**src/rtl/mdr_arbiter_sched_if.sv**
```systemverilog
// mdr_arbiter_sched_if: requester, MDR datapath and response signals of the scheduler
interface mdr_arbiter_sched_if #(parameter int DW = 16);
  logic          req0_valid, req0_ready, req1_valid, req1_ready;
  logic [1:0]    req0_op, req1_op, mdr_op;
  logic [DW-1:0] req0_a, req0_b, req1_a, req1_b;
  logic [DW-1:0] mdr_a, mdr_b, mdr_rem, rsp_rem;
  logic          mdr_start, mdr_done, rsp_valid, rsp_id, rsp_err;
  logic [2*DW-1:0] mdr_result, rsp_result;
  modport slave (
    input  req0_valid, req0_op, req0_a, req0_b, req1_valid, req1_op, req1_a, req1_b,
    input  mdr_done, mdr_result, mdr_rem,
    output req0_ready, req1_ready, mdr_start, mdr_op, mdr_a, mdr_b,
    output rsp_valid, rsp_id, rsp_result, rsp_rem, rsp_err
  );
  modport master (
    output req0_valid, req0_op, req0_a, req0_b, req1_valid, req1_op, req1_a, req1_b,
    output mdr_done, mdr_result, mdr_rem,
    input  req0_ready, req1_ready, mdr_start, mdr_op, mdr_a, mdr_b,
    input  rsp_valid, rsp_id, rsp_result, rsp_rem, rsp_err
  );
endinterface

```
**src/rtl/mdr_arbiter_sched.sv**
```systemverilog
// mdr_arbiter_sched: round-robin sharing of one MDR datapath between two requesters with watchdog
module mdr_arbiter_sched #(
  parameter int DW      = 16,
  parameter int TIMEOUT = 64
) (
  input logic clk,
  input logic rst,
  mdr_arbiter_sched_if.slave bus
);
  localparam int CW = $clog2(TIMEOUT);
  typedef enum logic [1:0] {IDLE, ISSUE, WAIT, RESP} state_t;
  state_t state, next;
  logic last_grant, id, err, gnt0, gnt1, take, div0, bad, timeout;
  logic [CW-1:0] cnt;
  logic [2*DW-1:0] res;
  logic [DW-1:0] rem, sel_a, sel_b;
  logic [1:0] sel_op;
  // on a tie the requester that was not served last wins
  always_comb begin
    gnt0 = bus.req0_valid && (!bus.req1_valid || last_grant);
    gnt1 = bus.req1_valid && (!bus.req0_valid || !last_grant);
    take = (state == IDLE) && (gnt0 || gnt1);
    sel_op = gnt0 ? bus.req0_op : bus.req1_op;
    sel_a = gnt0 ? bus.req0_a : bus.req1_a;
    sel_b = gnt0 ? bus.req0_b : bus.req1_b;
    div0 = (sel_op == 2'b01) && (sel_b == '0);
    bad = (sel_op == 2'b11) || div0;
    timeout = cnt == CW'(TIMEOUT - 1);
  end
  always_ff @(posedge clk) begin
    if (rst) state <= IDLE;
    else     state <= next;
  end
  always_comb begin
    next = state;
    case (state)
      IDLE:    next = take ? (bad ? RESP : ISSUE) : IDLE;
      ISSUE:   next = WAIT;
      WAIT:    next = (bus.mdr_done || timeout) ? RESP : WAIT;
      default: next = IDLE;
    endcase
  end
  always_comb begin
    bus.req0_ready = (state == IDLE) && !rst && gnt0;
    bus.req1_ready = (state == IDLE) && !rst && gnt1;
    bus.mdr_start = state == ISSUE;
    bus.rsp_valid = state == RESP;
    bus.rsp_id = bus.rsp_valid && id;
    bus.rsp_err = bus.rsp_valid && err;
    bus.rsp_result = bus.rsp_valid ? res : '0;
    bus.rsp_rem = bus.rsp_valid ? rem : '0;
  end
  // watchdog is compared before incrementing, so it never wraps
  always_ff @(posedge clk) begin
    if (rst) begin
      last_grant <= 1'b1;
      id <= 1'b0;
      err <= 1'b0;
      res <= '0;
      rem <= '0;
      cnt <= '0;
      bus.mdr_op <= '0;
      bus.mdr_a <= '0;
      bus.mdr_b <= '0;
    end else begin
      if (take) begin
        id <= gnt1;
        err <= bad;
        res <= div0 ? '1 : '0;
        rem <= div0 ? sel_a : '0;
        bus.mdr_op <= sel_op;
        bus.mdr_a <= sel_a;
        bus.mdr_b <= sel_b;
      end
      if (state == ISSUE) cnt <= '0;
      if (state == WAIT) begin
        if (bus.mdr_done) begin
          res <= bus.mdr_result;
          rem <= bus.mdr_rem;
          err <= 1'b0;
        end else if (timeout) begin
          res <= '0;
          rem <= '0;
          err <= 1'b1;
        end else cnt <= cnt + 1'b1;
      end
      if (state == RESP) last_grant <= id;
    end
  end
endmodule

```
**src/flat_wrapper.sv**
```systemverilog
// flat-port wrapper written by rule: the top's interface ports become plain ports
module mdr_arbiter_sched_flat 
#(
  parameter int DW      = 16,
  parameter int TIMEOUT = 64
)
  (clk, rst, bus_req0_valid, bus_req0_op, bus_req0_a, bus_req0_b, bus_req1_valid, bus_req1_op, bus_req1_a, bus_req1_b, bus_mdr_done, bus_mdr_result, bus_mdr_rem, bus_req0_ready, bus_req1_ready, bus_mdr_start, bus_mdr_op, bus_mdr_a, bus_mdr_b, bus_rsp_valid, bus_rsp_id, bus_rsp_result, bus_rsp_rem, bus_rsp_err);
  mdr_arbiter_sched_if #(.DW(DW)) bus_i ();
  input logic clk;
  input logic rst;
  input wire logic [$bits(bus_i.req0_valid)-1:0] bus_req0_valid;
  input wire logic [$bits(bus_i.req0_op)-1:0] bus_req0_op;
  input wire logic [$bits(bus_i.req0_a)-1:0] bus_req0_a;
  input wire logic [$bits(bus_i.req0_b)-1:0] bus_req0_b;
  input wire logic [$bits(bus_i.req1_valid)-1:0] bus_req1_valid;
  input wire logic [$bits(bus_i.req1_op)-1:0] bus_req1_op;
  input wire logic [$bits(bus_i.req1_a)-1:0] bus_req1_a;
  input wire logic [$bits(bus_i.req1_b)-1:0] bus_req1_b;
  input wire logic [$bits(bus_i.mdr_done)-1:0] bus_mdr_done;
  input wire logic [$bits(bus_i.mdr_result)-1:0] bus_mdr_result;
  input wire logic [$bits(bus_i.mdr_rem)-1:0] bus_mdr_rem;
  output wire logic [$bits(bus_i.req0_ready)-1:0] bus_req0_ready;
  output wire logic [$bits(bus_i.req1_ready)-1:0] bus_req1_ready;
  output wire logic [$bits(bus_i.mdr_start)-1:0] bus_mdr_start;
  output wire logic [$bits(bus_i.mdr_op)-1:0] bus_mdr_op;
  output wire logic [$bits(bus_i.mdr_a)-1:0] bus_mdr_a;
  output wire logic [$bits(bus_i.mdr_b)-1:0] bus_mdr_b;
  output wire logic [$bits(bus_i.rsp_valid)-1:0] bus_rsp_valid;
  output wire logic [$bits(bus_i.rsp_id)-1:0] bus_rsp_id;
  output wire logic [$bits(bus_i.rsp_result)-1:0] bus_rsp_result;
  output wire logic [$bits(bus_i.rsp_rem)-1:0] bus_rsp_rem;
  output wire logic [$bits(bus_i.rsp_err)-1:0] bus_rsp_err;
  assign bus_i.req0_valid = bus_req0_valid;
  assign bus_i.req0_op = bus_req0_op;
  assign bus_i.req0_a = bus_req0_a;
  assign bus_i.req0_b = bus_req0_b;
  assign bus_i.req1_valid = bus_req1_valid;
  assign bus_i.req1_op = bus_req1_op;
  assign bus_i.req1_a = bus_req1_a;
  assign bus_i.req1_b = bus_req1_b;
  assign bus_i.mdr_done = bus_mdr_done;
  assign bus_i.mdr_result = bus_mdr_result;
  assign bus_i.mdr_rem = bus_mdr_rem;
  assign bus_req0_ready = bus_i.req0_ready;
  assign bus_req1_ready = bus_i.req1_ready;
  assign bus_mdr_start = bus_i.mdr_start;
  assign bus_mdr_op = bus_i.mdr_op;
  assign bus_mdr_a = bus_i.mdr_a;
  assign bus_mdr_b = bus_i.mdr_b;
  assign bus_rsp_valid = bus_i.rsp_valid;
  assign bus_rsp_id = bus_i.rsp_id;
  assign bus_rsp_result = bus_i.rsp_result;
  assign bus_rsp_rem = bus_i.rsp_rem;
  assign bus_rsp_err = bus_i.rsp_err;
  mdr_arbiter_sched #(.DW(DW), .TIMEOUT(TIMEOUT)) u_core (.clk(clk), .rst(rst), .bus(bus_i));
endmodule
```
**config.mk**
```make
export PLATFORM = ihp-sg13g2
export DESIGN_NAME = mdr_arbiter_sched_flat
export DESIGN_NICKNAME = d
export VERILOG_FILES = /design/src/rtl/mdr_arbiter_sched_if.sv /design/src/rtl/mdr_arbiter_sched.sv /design/src/flat_wrapper.sv
export SDC_FILE = /design/constraint.sdc
export NUM_CORES = 1
export LEC_CHECK = 0
export BUFFER_PORTS_ARGS = -buffer_cell sg13g2_buf_2
export CAP_MARGIN = 30
export CORE_MARGIN = 35
export CORE_UTILIZATION = 47
export CTS_BUF_LIST = sg13g2_buf_4
export DETAILED_ROUTE_END_ITERATION = 16
export PLACE_DENSITY = 0.8
export SLEW_MARGIN = 20
export SYNTH_ARGS = -nofsm -noshare
export SYNTH_HDL_FRONTEND = slang
export SYNTH_SLANG_ARGS = --single-unit
```
**constraint.sdc**
```tcl
create_clock -name clk -period 1.3 [get_ports clk]
set_clock_uncertainty 0.1 [all_clocks]
set_input_delay 0.195 -clock clk [delete_from_list [all_inputs] [get_ports clk]]
set_output_delay 0.195 -clock clk [all_outputs]
set_load 0.05 [all_outputs]
```
## Word-level counts from Yosys, hierarchy flattened

Cells that the tools add are included.

| word-level totals | value |
|---|---|
| register bits after elaboration | 93 |
| bits in latches | 0 |
| RAM bits | 0 |
| bits in read-only memories | 0 |
| output and inout port bits | 88 |
| logic and storage cells | 64 |
| memories kept | 0 |

| operators by class | value |
|---|---|
| add/sub/neg operators | 1 |
| multiply operators | 0 |
| divide/modulo/power cells | 0 |
| $lt $le $gt $ge | 0 |
| eq/ne operators | 6 |
| shift-type cells | 0 |
| muxes and demuxes | 27 |
| bitwise logic cells | 0 |
| reductions and logical operators | 20 |

Operator list:

| cell | count |
|---|---|
| $mux W32 | 6 |
| $mux W16 | 8 |
| $mux W6 | 4 |
| $logic_not A16 Y1 | 1 |
| $logic_and A1 B1 Y1 | 9 |
| $add A6 B1 Y6 const B | 1 |
| $eq A2 B2 Y1 const B | 3 |
| $eq A6 B6 Y1 const B | 1 |
| $mux W2 | 3 |
| $pmux W2 S3 | 1 |
| $logic_or A1 B1 Y1 | 5 |
| $mux W1 | 5 |
| $eq A2 B1 Y1 const B | 2 |
| $logic_not A1 Y1 | 4 |
| $logic_not A2 Y1 | 1 |

## Logic depth before layout (Yosys ltp)

Gate-level depths: netlist of run 1.

| depth | value |
|---|---|
| depth after elaboration | 11 |
| gate-level depth with buffers | 10 |
| gate-level depth less buffers | 6 |

## Worst setup path after synthesis of run 1

No wires, ideal clock.

| timing path | value |
|---|---|
| path kind | reg-to-reg |
| start | reg u_core.last_grant |
| end | reg u_core.rem[10] |
| setup time | 0.127 ns |
| data arrival time | 1.058 ns |
| data required time | 1.073 ns |
| setup slack | 0.015 ns |
| cell stages (with the launch flop) | 11 |
| path buffers | 4 |
| period minus slack after synthesis | 1.285 ns |
| cell sequence | dfrbpq_1 > nand2b_2 > and2_1 > buf_4 > buf_16 > nand4_1 > a22oi_1 > buf_8 > buf_16 > a22oi_1 > a21oi_2 |

| between the ends | value |
|---|---|
| word-level cells in the longest chain between the ends | 10 |

Ends and longest elaborated chain:

| item | line | source |
|---|---|---|
| start: declaration | mdr_arbiter_sched.sv:13 | `logic last_grant, id, err, gnt0, gnt1, take, div0, bad, timeout;` |
| start signal: assignment | mdr_arbiter_sched.sv:87 | `if (state == RESP) last_grant <= id;` |
| $logic_or A1 B1 Y1 | mdr_arbiter_sched.sv:20 | `gnt0 = bus.req0_valid && (!bus.req1_valid \|\| last_grant);` |
| $logic_and A1 B1 Y1 | mdr_arbiter_sched.sv:20 |  |
| $mux W16 / $mux W2 (equally long branches) | mdr_arbiter_sched.sv:25, mdr_arbiter_sched.sv:23 |  |
| $logic_not A16 Y1 / $eq A2 B1 Y1 (equally long branches) | mdr_arbiter_sched.sv:26 | `div0 = (sel_op == 2'b01) && (sel_b == '0);` |
| $logic_and A1 B1 Y1 | mdr_arbiter_sched.sv:26 |  |
| $mux W16 | mdr_arbiter_sched.sv:70 | `rem <= div0 ? sel_a : '0;` |
| $mux W16 * | mdr_arbiter_sched.sv:66 | `if (take) begin` |
| $mux W16 | mdr_arbiter_sched.sv:81 | `end else if (timeout) begin` |
| $mux W16 | mdr_arbiter_sched.sv:77 | `if (bus.mdr_done) begin` |
| $mux W16 * | mdr_arbiter_sched.sv:76 | `if (state == WAIT) begin` |
| end signal: assignment | mdr_arbiter_sched.sv:70 |  |
| end signal: assignment | mdr_arbiter_sched.sv:79 | `rem <= bus.mdr_rem;` |
| end: declaration | mdr_arbiter_sched.sv:16 | `logic [DW-1:0] rem, sel_a, sel_b;` |

Every way passes the cells marked *; elsewhere a longest branch is shown, timed or not.
A chain may end at the register's enable or synchronous reset.

## Final worst setup path of run 1

| timing path | value |
|---|---|
| start | reg u_core.last_grant |
| end | reg u_core.rem[6] |

Same word-level chain as after synthesis.

==> metrics list, run 1 <==
- Antenna violations before repair: 0
- In this run the biggest area consumer among cell types represents 49.9% of the synthesized area.
* Post-synthesis to final-layout area growth: 55.7%
* Worst hold stages: 3
- In this design, the largest share of critical-path delay is due to simple AND/OR/NAND/NOR gates.
- The final critical path takes up 108% of the cycle.
- Synthesis produced roughly 530 cells.
- Global routing used 8.45% of the available tracks.
- Category of the worst setup path capture point: flop
* Number of DRC markers in iteration 0: between 300 and 400
- The completed layout was analyzed and its total power is 0.00714 W.
* HPWL after DPL: roughly 24000 microns
* Tap Count: 0
- Antenna cell count: 0
- Number of warning messages in the yosys log: 1
* Max-Slew Margin vs Limit: around 91%
- End-of-flow core utilization: between 70 and 80%
* Via Count: 5374
- Synthesis inferred 93 register bits.
* Final number of max-transition violations: 0
- TritonCTS clock tree: built
- Total iterations of the first detailed-routing run: 5
- Based on the critical path, the design can be clocked at up to slightly above 0.7 GHz.
- Aggregate routed wire length: between 20000 and 30000 microns
* DIE AREA: approximately 0.044 sq mm
- Clock-pin slew was measured on the worst setup and hold paths at roughly 0.05 ns.
- RSZ-0062 raised after global routing: yes
- The die is ~210 microns wide.
* Number of global-route vias before repair: ~5300
* Placeable core region: 0.0189 sq mm
* Total of fill cells in the finished design: 816
- Starting utilization of the core area: around half
- The worst setup path is launched from a flop.
* Post-route cell area: 0.0142 sq mm
* Ranking of synthesized cells by area: sg13g2_dfrbpq_1, sg13g2_mux2_1, sg13g2_nor2_1, sg13g2_a21oi_2, sg13g2_a22oi_1
- The worst register-to-register path ends at u_core.rem[6].
* Hold WC Path Type: in2reg
* Pin count of the biggest net entering global routing: 17
- Counting cells, the worst reg-to-reg path comes to 8.
* Max Root-Sink Buffers: 2
* Final #Nets: approximately 1100
- Minimum setup slack among reg-to-reg paths: -0.11 ns
- Count of different cell masters after synthesis: 32
* Clock tree sinks: 93
* Root buffer cell: sg13g2_buf_4
- Sum of buffers and inverters on the critical path: 2
- Pins over their fanout limit: 1
- Remaining antenna violation count after routing: 0
* Average cell area after synthesis: roughly 17 sq um
- For this design the top-level I/O count stands at about 210.
- Dividing the detail-routed via count by the number of cells gives roughly 5.7.
* Remaining DRCs: 0
* Post-Route Hold Slack: between 0.04 and 0.05 ns
- Setup violations remaining at the end of the flow were counted as 99.
- Of the synthesized area, sequential elements account for approximately 50%.
- Subtracting the final worst setup slack from the clock period gives approximately 1.4 ns.
- The largest total area in the synthesized netlist belongs to sg13g2_dfrbpq_1.
- The placed instances occupy a cell area of between 0.01 and 0.015 sq mm.
- Failing checks: max-fanout violations, negative setup slack
- Clock latency at the later pin of the worst-skew pair: between 0.2 and 0.3 ns
- The first global-routing pass estimated 41300 microns of wire.
* Beginning of the worst register-to-register path: u_core.last_grant
- Critical path required time: roughly 1.4 ns
- Maximum cell stage delay along the critical path: around 0.2 ns
- Along the worst path, the maximum fanout reaches 7.
* Worst-margin pin slew: 0.232 ns
- For this run, the leading register cell type out of synthesis is sg13g2_dfrbpq_1.
- Crit path kind: reg2reg
- Routed wire length per instance: 31.1 microns
- WHS Endpoint: u_core.rem[1]
- Run status: finished, violations left
* Last weighted congestion value of the routability-driven placer: 0.620
- Total congestion overflow after global routing: 0
- Die Y: approximately 210 microns
* Total number of placement rows: 36
- Number of CTS-inserted buffers: 17
- Among all stages on the critical path, the largest delay is contributed by sg13g2_a22oi_1.
- Largest voltage drop on the vdd net: approximately 7.6 mV
* Crit-path cells: nand2b_2 > and2_2 > nand4_1 > a22oi_1 > buf_8 > buf_8 > a22oi_1 > a21oi_2
- Post-synthesis cell area: 0.00913 sq mm
* H-tree Lvls: 4
* Power density normalized to cell area: around 500 mW/mm^2
* Proportion of layout cells with a drive suffix above 1: between 30% and 40%
- The startpoint identified for the worst hold timing path is bus_mdr_rem[1].
- Across the run, the number of max-cap violations was 0.
* Least setup slack across all paths after layout: -0.108 ns
- Data arrives at the worst endpoint at roughly 1.5 ns.
- The number of hold violations in the final report was 0.
- Leakage power summed over all cells: around 440 nW
- The count of buffers added on input and output ports is about 210.
-- what timing repair did --
action                                 CTS  global route
pin swaps                               47             9
setup endpoints to repair              103           136
setup buffers                           15            13
hold buffers                             2             0
gates resized for setup                157            40
endpoints found under the hold margin    5             0
-- worst max path at each step --
stage                                 start              to  slack (ns)  depth (start not counted)
after floorplan           u_core.last_grant  u_core.rem[10]        0.01                         10
after global routing        u_core.state[0]   u_core.rem[6]       -0.21                          9
after global placement        bus_req0_b[9]   u_core.rem[5]       -0.12                          8
final                     u_core.last_grant   u_core.rem[6]       -0.11                          8
after CTS                   u_core.state[0]   u_core.rem[6]       -0.07                          9
after detailed placement      bus_req0_b[9]  u_core.rem[11]       -0.14                          8
-- per-stage QoR --
step	cells	TNS, ns	worst slack (ns)
after floorplan	618	0	0.0147
after global placement	900	-4.22	-0.116
final	940	-5.55	-0.108
after CTS	937	-4.97	-0.0721
after global routing	940	-15.51	-0.207
after detailed placement	900	-5.36	-0.143
-- final cells by class --
cell class	instances	area (sq um)	area share, %
timing repair buffer	350	4660	32.7
sequential	93	4560	32.1
multi-input combinational	379	4030	28.3
tie	93	675	4.75
clock buffer	17	247	1.74
inverter	5	34.5	0.242
clock inverter	3	16.3	0.115
-- layer usage --
metal	vias up	GRT usage [%]	wire length, microns
Metal3	207	11.7	11400
Metal5	-	0	0
Metal1	2650	-	-
Metal2	2517	22.8	16400
Metal4	0	0.458	1500
-- power breakdown --
group	internal, W	total, W	switching [W]
combinational	0.000724	0.00175	0.00103
clock	0.000485	0.00111	0.000623
sequential	0.00419	0.00428	0.0000877
-- synth_stat cells, drive strengths merged (3+ instances only) --
master   n
and2    56
nand2   20
a21oi   57
nand2b   7
mux2    34
nor4     8
buf     48
inv      5
nor3    37
nor2b    5
nand3    3
a22oi   50
o21ai    8
nor2    83
nand4    5
dfrbpq  93
-- cell usage in the layout (no fill, tap or decap), drive strengths merged --
cell type	instances
buf	365
tiehi	93
dfrbpq	93
nor2	83
a21oi	57
and2	56
a22oi	50
nor3	37
mux2	34
nand2	20
o21ai	8
nor4	8
inv	8
nand2b	7
nand4	5
nor2b	5
nand3	3
and3	2
dlygate4sd3	2
and4	1
a21o	1
a221oi	1
nand3b	1
-- tightest hold or removal path, stage by stage --
cell and delay, ns:
sg13g2_buf_2 0.06, sg13g2_a22oi_1 0.08, sg13g2_a21oi_1 0.07
-- cells by family after synthesis --
logic type | after synthesis | synth area share [%]
compound gates | 117 | 15.1
buf+inv | 53 | 6.74
flops | 93 | 49.9
simple gates | 228 | 21.4
mux | 34 | 6.76
other cells | 1 | 0.0795
-- registers in the layout (all words and copies together) (netlist names) --
signal,count
u_core.rem,16
u_core.state,2
u_core.id,1
u_core.last_grant,1
u_core.cnt,6
u_core.err,1
u_core.res,32
u_core.bus.mdr_a,16
u_core.bus.mdr_op,2
u_core.bus.mdr_b,16
No activity file was read; power rests on OpenSTA's default activity.
==> run 2, diff against run 1 <==
Settings changed: CORE_ASPECT_RATIO set to 1.1.
==> run 2 against run 1 <==
  * The flow still finishes with violations (max-fanout violations, negative setup slack)
  * Register-to-register slack better by 0.02 ns
  * Worst setup slack better by 0.0014 ns
  * Cell count up 0.32%
  * Utilization up 0.16 points
  * Critical path type is now reg2out
==> metrics list, run 2 (synthesis results as in run 1) <==
- Run status: finished, violations left
- The final reports fail on max-fanout violations, negative setup slack.
* Worst Path Max Fanout: 8
- Hold WC Path Type: in2reg
- Metal3 GRT Util: a little under an eighth
- Metal4 demand-to-capacity share in global routing: less than 1%
- At the later pin of the worst-skew pair, clock insertion delay measures 0.30 ns.
- Max-Slew Margin vs Limit: about nine tenths
- Post-route cell area: about 0.014 sq mm
* Largest Register: u_core.res
- TritonCTS built the clock tree.
- Critical path required time: 1.00 ns
* Per-cell via count in the routed design: approximately 5.6
- The number of global-route vias before repair was around 5000.
* Total iterations of the first detailed-routing run: 5
- The register with the most flip-flops in the layout has 32 of them.
- Worst Setup Slack post-DPL: -0.194 ns
* DIE AREA: 0.0439 sq mm
- Minimum setup slack among reg-to-reg paths: -0.09 ns
- Total number of placement rows: 37
- WHS Endpoint: u_core.res[31]
- Worst-margin pin slew: approximately 0.25 ns
* Power density normalized to cell area: a little over 500 mW/mm^2
- Pins over their fanout limit: 1
- After layout, the worst setup slack is -0.107 ns.
* Non-filler cells, final: between 900 and 1000
- Element type at the critical path start: flop
- In this run the most critical hold path is launched from bus_mdr_result[31].
- Summed over all layers, the global routing overflow is 0.
- Register-to-Register Path Depth: 9
- The number of max-slew violations in the final report was 0.
- Once placement completed, the tool counted placed cells totaling 893.
- The tool flagged a number of max-cap violations equal to 0.
* Final #Nets: 1063
* Number of hold violations in the final report: 0
* Beginning of the worst register-to-register path: u_core.state[1]
* Most used routing layer: Metal2
- The core region is between 0.015 and 0.02 sq mm.
- Root buffer cell: sg13g2_buf_4
- The critical path is of the reg2out type.
- In this run the remaining antenna-violating nets after routing total 0.
* Global routing usage on Metal2: between 20% and 30%
- In this run the critical register-to-register path is captured at u_core.cnt[4].
- The first global-routing pass estimated slightly below 40000 microns of wire.
- Number of setup violations in the final report: 104
- Via Count: roughly 5200
* Sequential cell area in the final layout: roughly 0.0046 sq mm
- At the end of routability-driven placement, the weighted congestion stood at a little over 0.6.
* Number of DRC markers in iteration 0: between 300 and 400
- Entering global routing, the biggest net connects 17 pins.
* Max Fclk: approximately 0.71 GHz
* Number of CTS-inserted buffers: 17
* Post-Route Hold Slack: 0.0176 ns
- Aggregate routed wire length: approximately 29000 microns
- IR analysis of the VDD net gives a maximum drop of around 12 mV.
- Summing all placed instances gives a cell area of 0.0123 sq mm.
- The clock drives 93 sinks.
* Max Root-Sink Buffers: 2
- Total of fill cells in the finished design: between 800 and 900
- Clock-pin slew was measured on the worst setup and hold paths at 0.05 ns.
- Global routing used a little over 8% of the available tracks across all layers.
- After detailed routing, the average wire length per cell comes to just over 30 microns.
- For this design the static power due to leakage is approximately 420 nW.
* Most used cells in the layout excluding fill and tap cells: sg13g2_buf_2, sg13g2_tiehi, sg13g2_dfrbpq_1
- Die Y: about 220 microns
* HPWL after DPL: ~24000 microns
- Counting instances, the worst hold path has a depth of 3.
* Post-synthesis to final-layout area growth: 52.6%
* H-tree Lvls: 4
- IO buf count: around 210
* RSZ-0062 raised after global routing: yes
- The design received a total of 0 well taps at floorplan.
- STA puts the critical path data arrival time at between 1 and 1.5 ns.
- The final critical path takes up 108% of the cycle.
- Once the floorplan was initialized, standard cells occupied 49.3% of the core.
* Combined area of the multi-input logic cells: about 0.0040 sq mm
- In the final layout, the share of cells above drive strength 1 is between 30% and 40%.
- 0 antenna diodes ended up in the layout.
- Remaining DRCs: 0
- Measured along the x axis, the die boundary spans 203 microns.
- The number of antenna violations at the first check in global routing was 0.
* Commonest non-fill, non-tap cell in the layout: sg13g2_buf_2
* Category of the worst setup path capture point: output pin
- The smallest clock period supported by the final layout is computed as approximately 1.4 ns.
- Number of ports placed on the die boundary: 209
-- run 2: changes by cell type in the layout (fill, tap and decap cells not counted), sizes merged --
cell,change
dlygate4sd3,+3
-- run 2: report_power, final --
| part | internal [W] | switching (W) |
|---|---|---|
| combinational | 0.000787 | 0.00103 |
| clock | 0.000484 | 0.000605 |
| sequential | 0.00419 | 0.0000906 |
| total | 0.00546 | 0.00173 |
-- run 2: stage by stage --
step	power, W	TNS, ns	utilization [%]
final	0.00719	-6.29	75.2
after global routing	0.00745	-15.58	75.2
after CTS	0.00706	-4.82	72.1
after detailed placement	0.00590	-6.47	66.2
after global placement	0.00586	-6.25	66.2
after floorplan	0.00529	0	-
-- run 2: worst max-delay path by stage --
stage / from / to / cells past startpoint / slack [ns]
CTS: u_core.state[1] / bus_rsp_rem[5] / 7 / -0.11
finish: u_core.state[1] / bus_rsp_rem[5] / 7 / -0.11
global placement: bus_req1_b[9] / u_core.rem[12] / 7 / -0.18
floorplan: u_core.last_grant / u_core.rem[10] / 10 / 0.01
detailed placement: bus_req1_b[2] / u_core.rem[1] / 7 / -0.19
global route: u_core.state[1] / bus_rsp_rem[5] / 7 / -0.19
-- run 2: routing by layer --
| layer | vias to the layer above | routed length, microns |
|---|---|---|
| Metal1 | 2655 | - |
| Metal2 | 2385 | 15700 |
| Metal3 | 203 | 11400 |
| Metal4 | 0 | 1620 |
| Metal5 | - | 0 |
-- run 2: final cells by class --
cell class	count	share of cell area, %
Timing Repair Buffer	353	31.3
Inverter	5	0.273
Clock buffer	17	1.77
Clock inverter	3	0.117
Sequential cell	93	32.7
Multi-Input combinational cell	379	29.0
Tie cell	93	4.84
-- run 2: what timing repair did --
item	CTS	global route
setup endpoints to repair	119	127
hold endpoints to repair	1	4
gates resized for setup	111	54
pin swaps	13	86
setup buffers	9	17
hold buffers	1	4
-- run 2: worst max-delay path: stages (launching register included) --
cell and delay [ns]:
sg13g2_dfrbpq_2 0.20, sg13g2_buf_8 0.07, sg13g2_nand2_2 0.08, sg13g2_inv_4 0.07, sg13g2_buf_16 0.09, sg13g2_buf_16 0.07, sg13g2_and2_1 0.12, sg13g2_buf_8 0.10
==> run 3, diff against run 2 <==
Settings changed: CELL_PAD_IN_SITES_DETAIL_PLACEMENT set to 1, CELL_PAD_IN_SITES_GLOBAL_PLACEMENT set to 1, CORE_MARGIN 35 to 20, CORE_UTILIZATION 47 to 36, PLACE_DENSITY 0.8 to not set, PLACE_DENSITY_LB_ADDON set to 0.1.
==> run 3 against run 2 <==
  * The run still ends with max-fanout violations, negative setup slack unresolved
  * Worst setup slack better by 0.016 ns
  * Combinational power about the same
  * Utilization is 17 points lower
  * Critical path depth unchanged
  * Highest routed layer unchanged
  * Largest power group unchanged
==> metrics list, run 3 (synthesis results as in run 1) <==
- The run finished, with violations left.
* Failing checks: max-fanout violations, negative setup slack
- Max Fclk: roughly 0.72 GHz
* RSZ-0062 raised after global routing: yes
- Number of ports placed on the die boundary: ~210
- Worst-margin pin slew: between 0.2 and 0.3 ns
- In this run the remaining antenna-violating nets after routing total 0.
- STA classifies the critical path startpoint as a flop.
- The smallest clock period supported by the final layout is computed as 1.39 ns.
- HPWL after DPL: between 20000 and 25000 microns
- Crit path kind: reg2out
- The number of max-slew violations in the final report is 0.
* Largest voltage drop on the vdd net: around 11 mV
* Total iterations of the first detailed-routing run: 4
- Worst Path Max Fanout: 7
- Detailed routing placed a total of ~11000 microns of wire on Metal3.
- Combined area of the multi-input logic cells: 0.00404 sq mm
- Crit-path cells: buf_8 > nand2_2 > inv_4 > buf_16 > buf_16 > and2_1 > buf_8
- The tree is rooted in a sg13g2_buf_4.
* Number of maximum-capacitance violations: 0
- Capture point of the worst reg-to-reg path: u_core.rem[12]
- Number of hold violations in the final report: 0
* Last weighted congestion value of the routability-driven placer: approximately 0.59
- For this design, the slowest cell found on the critical path is sg13g2_dfrbpq_2.
* Antenna violations before repair: 0
* Power Total: between 0.007 and 0.008 W
- The clock network is responsible for 15.4% of the overall power.
* Clock latency at the later pin of the worst-skew pair: 0.30 ns
* Net switching fraction of the power: around 24%
- Final #Nets: between 1000 and 1500
- Via Count: just under 5000
- Compared with the post-synthesis result, the final layout area differs by 57.8%.
- Antenna cell count: 0
- Number of global-route vias before repair: about 5500
* Combinational cell fraction of total power: roughly 25%
- In this run the core area contains 43 standard-cell rows.
- Category of the worst setup path capture point: output pin
- H-tree Lvls: 4
- The die covers a little under 0.04 sq mm.
- The region available for standard cell placement spans approximately 0.025 sq mm.
* Sequential cell area in the final layout: roughly 0.0046 sq mm
- Number of CTS-inserted buffers: 17
* Arrival time reported for the critical path endpoint: around 1.1 ns
* Pins over their fanout limit: 1
- Counting along the longest clock path gives a buffer depth of 2.
- TritonCTS clock tree: built
- The min-delay analysis places its worst path in the category in2reg.
* Worst min-delay path startpoint: bus_mdr_result[24]
- Wire length of the first global-routing pass: approximately 39000 microns
- The clock drives 93 sinks.
* Portion of the clock cycle consumed by the worst path in the final layout: 107%
- Pin count of the biggest net entering global routing: 17
- For hold timing, the worst endpoint is u_core.res[24].
* Per-cell via count in the routed design: just over 5
* Leakage power summed over all cells: 677 nW
- IO buf count: roughly 210
- Tracing the worst setup path back leads to its startpoint at u_core.state[0].
- The die is about 190 microns wide.
- Total of fill cells in the finished design: ~1600
* Critical path required time: 1.00 ns
- Number of setup violations in the final report: 97
* Max-Slew Margin vs Limit: ~90%
- More flip-flops sit in one register than any other, and that register is u_core.res.
* Proportion of layout cells with a drive suffix above 1: between 30% and 40%
- Starting utilization of the core area: between 30 and 40%
- Remaining DRCs: 0
- Most used cells in the layout excluding fill and tap cells: sg13g2_buf_2, sg13g2_buf_1, sg13g2_tiehi
- Least setup slack across all paths after layout: -0.0904 ns
- Aggregate routed wire length: roughly 27000 microns
- Summed over all nets, the switching power comes to 0.00174 W.
- Routed wire length per instance: 28.0 microns
- Tap Count: 0
- Cell-internal power: about 0.0055 W
* Number of flip-flops under the largest register name: 32
* Maximum cell stage delay along the critical path: around 0.21 ns
* Commonest non-fill, non-tap cell in the layout: sg13g2_buf_2
* Number of DRC markers in iteration 0: ~200
- Metal2 Routed Length: around 15000 microns
* Register share of total power: approximately three fifths
- The worst register-to-register path has a setup slack of -0.05 ns.
* Clock-pin slew on the worst setup and hold paths: roughly 0.05 ns
- Summed over all failing endpoints, the final setup total negative slack is -3.87 ns.
* Register-to-Register Path Depth: 9
* Power density normalized to cell area: between 400 and 500 mW/mm^2
- For this run the aggregate overflow at the end of global routing stands at 0.
- The worst hold path was traced through 3 stages.
- GRT Overall Usage: a little under 9%
- Die Y: roughly 210 microns
* Beginning of the worst register-to-register path: u_core.last_grant
* Metal4 layer wire length in the routed design: approximately 190 microns
## run 3: worst max path at each step
stage	endpoint	slack, ns	depth (start not counted)
2_1_floorplan	u_core.rem[10]	0.01	10
3_3_place_gp	u_core.rem[7]	-0.15	9
3_5_place_dp	u_core.rem[12]	-0.16	9
4_1_cts	bus_rsp_rem[14]	-0.08	7
5_1_grt	bus_rsp_result[16]	-0.16	7
6_report	bus_rsp_result[16]	-0.09	7
## run 3: layout make-up
cell class | instances | share of cell area [%]
Timing Repair Buffer | 369 | 33.5
Sequential cell | 93 | 31.7
Multi-Input combinational cell | 379 | 28.0
Tie cell | 93 | 4.68
Clock buffer | 17 | 1.71
Inverter | 5 | 0.239
Clock inverter | 3 | 0.113
## run 3: metal layers
| metal | share of wire (%) | global-route usage (%) |
|---|---|---|
| Metal5 | 0 | 0 |
| Metal4 | 0.70 | 0.170 |
| Metal3 | 42 | 13.6 |
| Metal2 | 58 | 22.2 |
## run 3: what timing repair did
item	4_1_cts	5_1_grt
pin swaps	61	51
hold buffers	2	9
resized for setup	167	40
gates cloned	0	0
setup endpoints to repair	115	120
endpoints found under the hold margin	2	9
setup buffers	11	14
## run 3: power groups by stage
stage / clock [W] / combinational, W / sequential (W)
finish: 0.00111 / 0.00181 / 0.00428
global placement: 0 / 0.00152 / 0.00432
floorplan: 0 / 0.000696 / 0.00459
detailed placement: 0 / 0.00155 / 0.00433
global route: 0.00125 / 0.00196 / 0.00430
CTS: 0.00116 / 0.00168 / 0.00428
## run 3: through the flow
stage	hold WS [ns]	setup slack (ns)	util (%)	cell area, sq um	std cells
2_1_floorplan	0.172	0.0147	-	9800	618
3_3_place_gp	0.183	-0.150	49.7	12200	905
3_5_place_dp	0.190	-0.157	49.7	12200	905
4_1_cts	0.000285	-0.0815	56.0	13800	938
5_1_grt	0.00230	-0.165	58.4	14400	959
6_report	0.0333	-0.0904	58.4	14400	959
## run 3: worst max-delay path, delay by kind of cell (launching register included)
kind / cells / cell delay (ns)
simple gates: 2 / 0.19
flops: 1 / 0.21
buf+inv: 5 / 0.41
